`src/rtl/usb_reg_frontend_pkg.sv`:
```
// usb_reg_frontend_pkg: shared constants for the USB register-bus front end
package usb_reg_frontend_pkg;
  localparam int SYNC_STAGES = 2;
  localparam logic STROBE_ACTIVE = 1'b0;
  localparam logic STROBE_IDLE = 1'b1;
  localparam logic [2:0] ST_IDLE     = 3'd0;
  localparam logic [2:0] ST_ADDR     = 3'd1;
  localparam logic [2:0] ST_WR_PULSE = 3'd2;
  localparam logic [2:0] ST_RD_REQ   = 3'd3;
  localparam logic [2:0] ST_RD_CAP   = 3'd4;
  localparam logic [2:0] ST_RD_HOLD  = 3'd5;
endpackage

```
`src/rtl/usb_reg_frontend_if.sv`:
```
// usb_reg_frontend_if: register bus between the USB front end and register slaves
interface usb_reg_frontend_if #(
  parameter int pADDR_WIDTH   = 21,
  parameter int pBYTECNT_SIZE = 7
);
  logic [pADDR_WIDTH-pBYTECNT_SIZE-1:0] reg_address;
  logic [pBYTECNT_SIZE-1:0]             reg_bytecnt;
  logic                                 reg_addrvalid;
  logic [7:0]                           write_data;
  logic                                 reg_write;
  logic                                 reg_read;
  logic [7:0]                           read_data;
  modport master (
    output reg_address, reg_bytecnt, reg_addrvalid, write_data, reg_write, reg_read,
    input  read_data
  );
  modport slave (
    input  reg_address, reg_bytecnt, reg_addrvalid, write_data, reg_write, reg_read,
    output read_data
  );
endinterface

```
`src/rtl/usb_strobe_sync.sv`:
```
// usb_strobe_sync: multi-bit synchroniser for active-low strobes, presets to inactive
module usb_strobe_sync
  import usb_reg_frontend_pkg::*;
#(
  parameter int WIDTH  = 4,
  parameter int STAGES = SYNC_STAGES
) (
  input  logic             usb_clk,
  input  logic             reset_n,
  input  logic [WIDTH-1:0] d,
  output logic [WIDTH-1:0] q
);
  logic [STAGES*WIDTH-1:0] sr;
  always_ff @(posedge usb_clk or negedge reset_n)
    if (!reset_n) sr <= '1;
    else sr <= {sr[(STAGES-1)*WIDTH-1:0], d};
  assign q = sr[STAGES*WIDTH-1 -: WIDTH];
endmodule

```
`src/rtl/usb_reg_frontend.sv`:
```
// usb_reg_frontend: SAM3U external-memory bus to register-bus initiator
module usb_reg_frontend
  import usb_reg_frontend_pkg::*;
#(
  parameter int pADDR_WIDTH   = 21,
  parameter int pBYTECNT_SIZE = 7
) (
  input  logic                   usb_clk,
  input  logic                   reset_n,
  input  logic [pADDR_WIDTH-1:0] usb_addr,
  input  logic                   usb_alen,
  input  logic                   usb_cen,
  input  logic                   usb_rdn,
  input  logic                   usb_wrn,
  input  logic [7:0]             usb_din,
  output logic [7:0]             usb_dout,
  output logic                   usb_isout,
  output logic                   O_proto_err,
  usb_reg_frontend_if.master     reg_bus
);
  localparam int AW = pADDR_WIDTH - pBYTECNT_SIZE;
  logic alen_s, cen_s, rdn_s, wrn_s, rdn_q, wrn_q;
  logic [2:0] state, nxt;
  logic [AW-1:0] addr;
  logic [pBYTECNT_SIZE-1:0] base, ofs;
  logic valid, inc;
  logic [7:0] wdata;
  usb_strobe_sync #(.WIDTH(4)) u_sync (
    .usb_clk (usb_clk),
    .reset_n (reset_n),
    .d       ({usb_alen, usb_cen, usb_rdn, usb_wrn}),
    .q       ({alen_s, cen_s, rdn_s, wrn_s})
  );
  wire cen_hi   = cen_s == STROBE_IDLE;
  wire latch    = alen_s == STROBE_ACTIVE && !cen_hi && (state == ST_IDLE || state == ST_ADDR);
  wire both_low = rdn_s == STROBE_ACTIVE && wrn_s == STROBE_ACTIVE;
  wire wr_fall  = wrn_q == STROBE_IDLE && wrn_s == STROBE_ACTIVE;
  wire rd_fall  = rdn_q == STROBE_IDLE && rdn_s == STROBE_ACTIVE;
  wire rdn_hi   = rdn_s == STROBE_IDLE;
  // cen high always wins: any strobe already issued still completes, nothing new starts
  always_comb begin
    nxt = state;
    inc = 1'b0;
    case (state)
      ST_IDLE:     nxt = latch ? ST_ADDR : ST_IDLE;
      ST_ADDR:     nxt = cen_hi ? ST_IDLE : (latch || both_low) ? ST_ADDR :
                         wr_fall ? ST_WR_PULSE : rd_fall ? ST_RD_REQ : ST_ADDR;
      ST_WR_PULSE: begin
        nxt = cen_hi ? ST_IDLE : ST_ADDR;
        inc = !cen_hi;
      end
      ST_RD_REQ:   nxt = cen_hi ? ST_IDLE : ST_RD_CAP;
      ST_RD_CAP:   nxt = cen_hi ? ST_IDLE : ST_RD_HOLD;
      ST_RD_HOLD:  begin
        nxt = cen_hi ? ST_IDLE : rdn_hi ? ST_ADDR : ST_RD_HOLD;
        inc = !cen_hi && rdn_hi;
      end
      default:     nxt = ST_IDLE;
    endcase
  end
  always_ff @(posedge usb_clk or negedge reset_n)
    if (!reset_n) begin
      state       <= ST_IDLE;
      rdn_q       <= STROBE_IDLE;
      wrn_q       <= STROBE_IDLE;
      addr        <= '0;
      base        <= '0;
      ofs         <= '0;
      valid       <= 1'b0;
      wdata       <= '0;
      usb_dout    <= '0;
      O_proto_err <= 1'b0;
    end else begin
      state <= nxt;
      rdn_q <= rdn_s;
      wrn_q <= wrn_s;
      if (latch) begin
        addr <= usb_addr[pADDR_WIDTH-1:pBYTECNT_SIZE];
        base <= usb_addr[pBYTECNT_SIZE-1:0];
        ofs  <= '0;
      end else if (inc) ofs <= ofs + pBYTECNT_SIZE'(1);
      valid <= cen_hi ? 1'b0 : latch ? 1'b1 : valid;
      if (nxt == ST_WR_PULSE && state == ST_ADDR) wdata <= usb_din;
      if (state == ST_RD_CAP) usb_dout <= reg_bus.read_data;
      if (state == ST_ADDR && !cen_hi && both_low) O_proto_err <= 1'b1;
    end
  assign usb_isout             = state == ST_RD_REQ || state == ST_RD_CAP || state == ST_RD_HOLD;
  assign reg_bus.reg_address   = addr;
  assign reg_bus.reg_bytecnt   = base + ofs;
  assign reg_bus.reg_addrvalid = valid;
  assign reg_bus.write_data    = wdata;
  assign reg_bus.reg_write     = state == ST_WR_PULSE;
  assign reg_bus.reg_read      = state == ST_RD_REQ;
endmodule

```
`src/flat_wrapper.sv`:
```
// flat-port wrapper written by rule: the top's interface ports become plain ports
module usb_reg_frontend_flat import usb_reg_frontend_pkg::*;
#(
  parameter int pADDR_WIDTH   = 21,
  parameter int pBYTECNT_SIZE = 7
)
  (usb_clk, reset_n, usb_addr, usb_alen, usb_cen, usb_rdn, usb_wrn, usb_din, usb_dout, usb_isout, O_proto_err, reg_bus_reg_address, reg_bus_reg_bytecnt, reg_bus_reg_addrvalid, reg_bus_write_data, reg_bus_reg_write, reg_bus_reg_read, reg_bus_read_data);
  usb_reg_frontend_if #(.pADDR_WIDTH(pADDR_WIDTH), .pBYTECNT_SIZE(pBYTECNT_SIZE)) reg_bus_i ();
  input  logic usb_clk;
  input  logic reset_n;
  input  logic [pADDR_WIDTH-1:0] usb_addr;
  input  logic usb_alen;
  input  logic usb_cen;
  input  logic usb_rdn;
  input  logic usb_wrn;
  input  logic [7:0] usb_din;
  output logic [7:0] usb_dout;
  output logic usb_isout;
  output logic O_proto_err;
  output wire logic [$bits(reg_bus_i.reg_address)-1:0] reg_bus_reg_address;
  output wire logic [$bits(reg_bus_i.reg_bytecnt)-1:0] reg_bus_reg_bytecnt;
  output wire logic [$bits(reg_bus_i.reg_addrvalid)-1:0] reg_bus_reg_addrvalid;
  output wire logic [$bits(reg_bus_i.write_data)-1:0] reg_bus_write_data;
  output wire logic [$bits(reg_bus_i.reg_write)-1:0] reg_bus_reg_write;
  output wire logic [$bits(reg_bus_i.reg_read)-1:0] reg_bus_reg_read;
  input wire logic [$bits(reg_bus_i.read_data)-1:0] reg_bus_read_data;
  assign reg_bus_reg_address = reg_bus_i.reg_address;
  assign reg_bus_reg_bytecnt = reg_bus_i.reg_bytecnt;
  assign reg_bus_reg_addrvalid = reg_bus_i.reg_addrvalid;
  assign reg_bus_write_data = reg_bus_i.write_data;
  assign reg_bus_reg_write = reg_bus_i.reg_write;
  assign reg_bus_reg_read = reg_bus_i.reg_read;
  assign reg_bus_i.read_data = reg_bus_read_data;
  usb_reg_frontend #(.pADDR_WIDTH(pADDR_WIDTH), .pBYTECNT_SIZE(pBYTECNT_SIZE)) u_core (.usb_clk(usb_clk), .reset_n(reset_n), .usb_addr(usb_addr), .usb_alen(usb_alen), .usb_cen(usb_cen), .usb_rdn(usb_rdn), .usb_wrn(usb_wrn), .usb_din(usb_din), .usb_dout(usb_dout), .usb_isout(usb_isout), .O_proto_err(O_proto_err), .reg_bus(reg_bus_i));
endmodule
```
`config.mk`:
```
export PLATFORM = asap7
export DESIGN_NAME = usb_reg_frontend_flat
export DESIGN_NICKNAME = d
export VERILOG_FILES = /design/src/rtl/usb_reg_frontend_pkg.sv /design/src/rtl/usb_reg_frontend_if.sv /design/src/rtl/usb_strobe_sync.sv /design/src/rtl/usb_reg_frontend.sv /design/src/flat_wrapper.sv
export SDC_FILE = /design/constraint.sdc
export NUM_CORES = 1
export LEC_CHECK = 0
export BUFFER_PORTS_ARGS = -buffer_cell BUFx3_ASAP7_75t_R
export CORE_MARGIN = 2
export CORE_UTILIZATION = 40
export CORNER = TC
export DETAILED_ROUTE_END_ITERATION = 16
export GPL_ROUTABILITY_DRIVEN = 0
export HOLD_SLACK_MARGIN = 15.0
export PLACE_DENSITY = 0.68
export SYNTH_ARGS = -nofsm -noshare
export SYNTH_HDL_FRONTEND = slang
export SYNTH_SLANG_ARGS = --single-unit
```
`constraint.sdc`:
```
# times in ps, capacitances in fF
create_clock -name usb_clk -period 324 [get_ports usb_clk]
set_input_delay 32.4 -clock usb_clk [delete_from_list [all_inputs] [get_ports usb_clk]]
set_output_delay 32.4 -clock usb_clk [all_outputs]
set_load 2 [all_outputs]
```
==> flow_summary.toml <==
[sta]
final_max_slew_viol_count = 0
fin_skew_ps = 5.58
setup_viol = 3
max_freq_ghz = 2.66
hold_viol = 0
fin_crit_ps = 376
relSlewSlack_pct = 56.6
rsz0062_at_grt = "true"
tightestPinTransition_ps = 139
fin_ws_ps = -51.7
period_share_pct = 116

[critical_path]
cp.arrival_ps = 343
timing.rr.end = "u_core.reg_bus.write_data[0]"
worstPathRequired_ps = 292
reg2reg_slack_ps = 31
slowest_stage = "DFFASRHQNx1"
worst-r2r-cell-count = 7
cp_cell_sequence = "NOR2x1 -> FAx1 -> MAJx2 -> MAJx2 -> MAJx2 -> MAJx2 -> XNOR2x1 -> BUFx3"
cp-start-kind = "flop"
cpPeakStageDelay_ps = 69
worstReg2RegStart = "u_core.state[2]"
crit_path_end_kind = "primary output"
worstSetupPathType = "flop to primary output"
crit_fanout = 2
path_common_cell = "MAJx2"

[placed_design]
placedCellCount = 477
dpl_cell_area_sq_um = 52.2
dp_hpwl_microns = 635
io_buffers = 84

[yosys]
syn_area_sq_um = 40.4
postSynthCellCount = 264
ys_seq_area_share_pct = 55.3
synthArstFlopShare_pct = 100
synth_top_area_share_pct = 55.3
synth_area_leaders = "DFFASRHQNx1 55%, AO21x1 8.4%, AND2x2 5.6%, INVx1 5.6%, NOR2x1 3.5%"
ys_types = 34
synth_top_area_cell = "DFFASRHQNx1"
synth_commonest_cells = "59 x DFFASRHQNx1, 52 x INVx1, 39 x AO21x1"
synth-seq-cells = 59
ys_warn_count = 1
avgSynthCellArea_sq_um = 0.153
synthFlopType = "DFFASRHQNx1"
synth.most_common_cell = "DFFASRHQNx1"

[power_and_ir_drop]
p_sw_share_pct = 32.4
netSwitchingPower_uw = 186
p_leak_nw = 48.4
clock_power_share_pct = 26.8
seq_power_share_pct = 39.2
power_uw = 574
power_density_nw_per_um2 = 9220
ir_drop_v = 0.00356
combinationalPowerShare_pct = 33.9
intPower_uw = 388

[flow_run]
drv_cap = 0

[detailed_routing]
vias = 3254
drt-pass1-iter-count = 2
vias_per_cell = 5.38
post_drt_wl_per_cell_microns = 1.49
routed_wirelength_microns = 904
drtIter0Drc = 37
route.detailed.drc = 0
ant_nets = 0

[floorplan]
die_height_microns = 14.1
coreArea_sq_um = 97.1
core.rowCount = 36
start_util_pct = 41.6
dieArea_sq_um = 197
die_x_microns = 14.1
num_io_pins = 85

[grt]
grt_usage_pct = 5.51
grt_pass1_wl_mm = 1.42
grt_start_max_net_pins = 29
grt_overflow_total = 0
grt_pass1_vias = 3094

[clock_tree]
cts_made_buffers = 9
htreeDepth = 3
cts_tree = "done"
clk_latency_ps = 62
clockBufferDepth = 2
cts.reportedPaths.clkPinSlew_ps = 33
root_buffer = "BUFx2"
cts_sinks = 59

[cells_and_area]
final_layout_size_suffix_gt1_share_pct = 53.3
layout.cells.non_filler = 605
layout.nets = 572
design_area_sq_um = 62.3
diodes = 0
syn_to_final_growth_pct = 54.1

[outcome]
violations = "setup timing"
status = "finished with violations"

[min_path]
hp-start = "usb_addr[2]"
hold_depth = 4
worst_hold_path.endpoint = "u_core.base[2]"
hold_class = "input pin to flop"
## flip-flops by register name (all words and copies together) (netlist names)
name,count
u_core.reg_bus.write_data,8
u_core.O_proto_err,1
u_core.rdn_q,1
u_core.wrn_q,1
u_core.base,7
u_core.usb_dout,8
u_core.reg_bus.reg_addrvalid,1
u_core.state,3
u_core.ofs,7
u_core.u_sync.sr,8
u_core.reg_bus.reg_address,14
## stage by stage
step | TNS, ps | hold slack (ps) | setup WS, ps | util [%]
floorplan | 0 | 5.73 | 18.3 | -
global route | -162 | 15.2 | -67.1 | 64.1
detailed placement | 0 | 36.5 | 6.63 | 53.8
finish | -101 | 18.3 | -51.7 | 64.1
CTS | -117 | 15.2 | -58.3 | 62.3
global placement | 0 | 36.5 | 9.35 | 53.8
## critical path: cells and delay by family (launching register included)
kind          cells  cell delay, ps
buf+inv           1              20
flops             1              69
simple gates      1              20
fa+ha+maj         5             151
xor+xnor          1              21
## worst max path at each step
stage | start | endpoint | depth (start not counted)
5_1_grt | u_core.base[0] | reg_bus_reg_bytecnt[6] | 8
2_1_floorplan | u_core.ofs[1] | reg_bus_reg_bytecnt[6] | 7
6_report | u_core.base[0] | reg_bus_reg_bytecnt[6] | 8
3_3_place_gp | u_core.base[1] | reg_bus_reg_bytecnt[6] | 8
3_5_place_dp | u_core.base[1] | reg_bus_reg_bytecnt[6] | 8
4_1_cts | u_core.ofs[0] | reg_bus_reg_bytecnt[6] | 8
## what timing repair did
action / CTS / global route
setup buffers: 6 / 4
hold endpoints to repair: 77 / 21
hold buffers: 83 / 21
setup endpoints to repair: 3 / 3
pin swaps: 2 / 8
gates resized for setup: 2 / 3
## cell usage in the layout, fill, tap and decap left out, types with 2 or more instances in the layout
cell         synthesis  routed
INVx3                1       2
INVx1               52      50
AO21x2               2       2
BUFx10               0       2
OA21x2               5       5
AND3x1               5       5
AO21x1              39      39
XOR2x2               6       6
XNOR2x2              6       6
MAJx2                6       6
DFFASRHQNx1         59      59
AOI211x1             2       2
OR2x2                4       4
NOR2x1              16      16
OR3x1                5       5
INVx5                0       2
XNOR2x1              2       2
BUFx2                7     113
BUFx3                0      97
OR4x1                2       2
BUFx6f               1       3
INVx2                0       2
AND2x2              26      26
AND4x2               2       2
TIEHIx1              1      59
AOI21x1              3       3
## cell type report
type,instances,area [sq um]
clock buffers,12,1.24
clock inverters,4,0.365
fillers,518,34.8
inverters,53,2.38
multi-input cells,142,14.8
flip-flops and latches,59,22.4
well taps,72,2.10
tie cells,59,2.58
repair buffers,204,16.5
## cells by family (layout without fill, tap and decap cells)
group | after synthesis | count (layout) | share of synthesized area, %
compound gates | 56 | 56 | 13.8
buf+inv | 62 | 273 | 8.08
simple gates | 65 | 65 | 14.6
xor+xnor | 14 | 14 | 5.63
flops | 59 | 59 | 55.3
fa+ha+maj | 7 | 7 | 2.45
other cells | 1 | 59 | 0.108
## metal layers
metal | global-route usage, % | wire [microns] | vias to the layer above | share of wire, %
M5 | 3.07 | 69 | 0 | 7.6
M2 | 10.5 | 317 | 1740 | 35
M6 | 0 | 0 | 0 | 0
M3 | 11.1 | 435 | 162 | 48
M7 | 0 | 0 | - | 0
M4 | 2.42 | 82 | 62 | 9.1
M1 | - | - | 1290 | -
## power by group through the flow
stage | sequential (mW) | combinational (mW) | clock, mW
floorplan | 0.229 | 0.0955 | 0
global placement | 0.230 | 0.167 | 0
detailed placement | 0.231 | 0.168 | 0
CTS | 0.225 | 0.191 | 0.157
global route | 0.227 | 0.207 | 0.164
finish | 0.225 | 0.195 | 0.154
No activity file was read; power rests on OpenSTA's default activity.
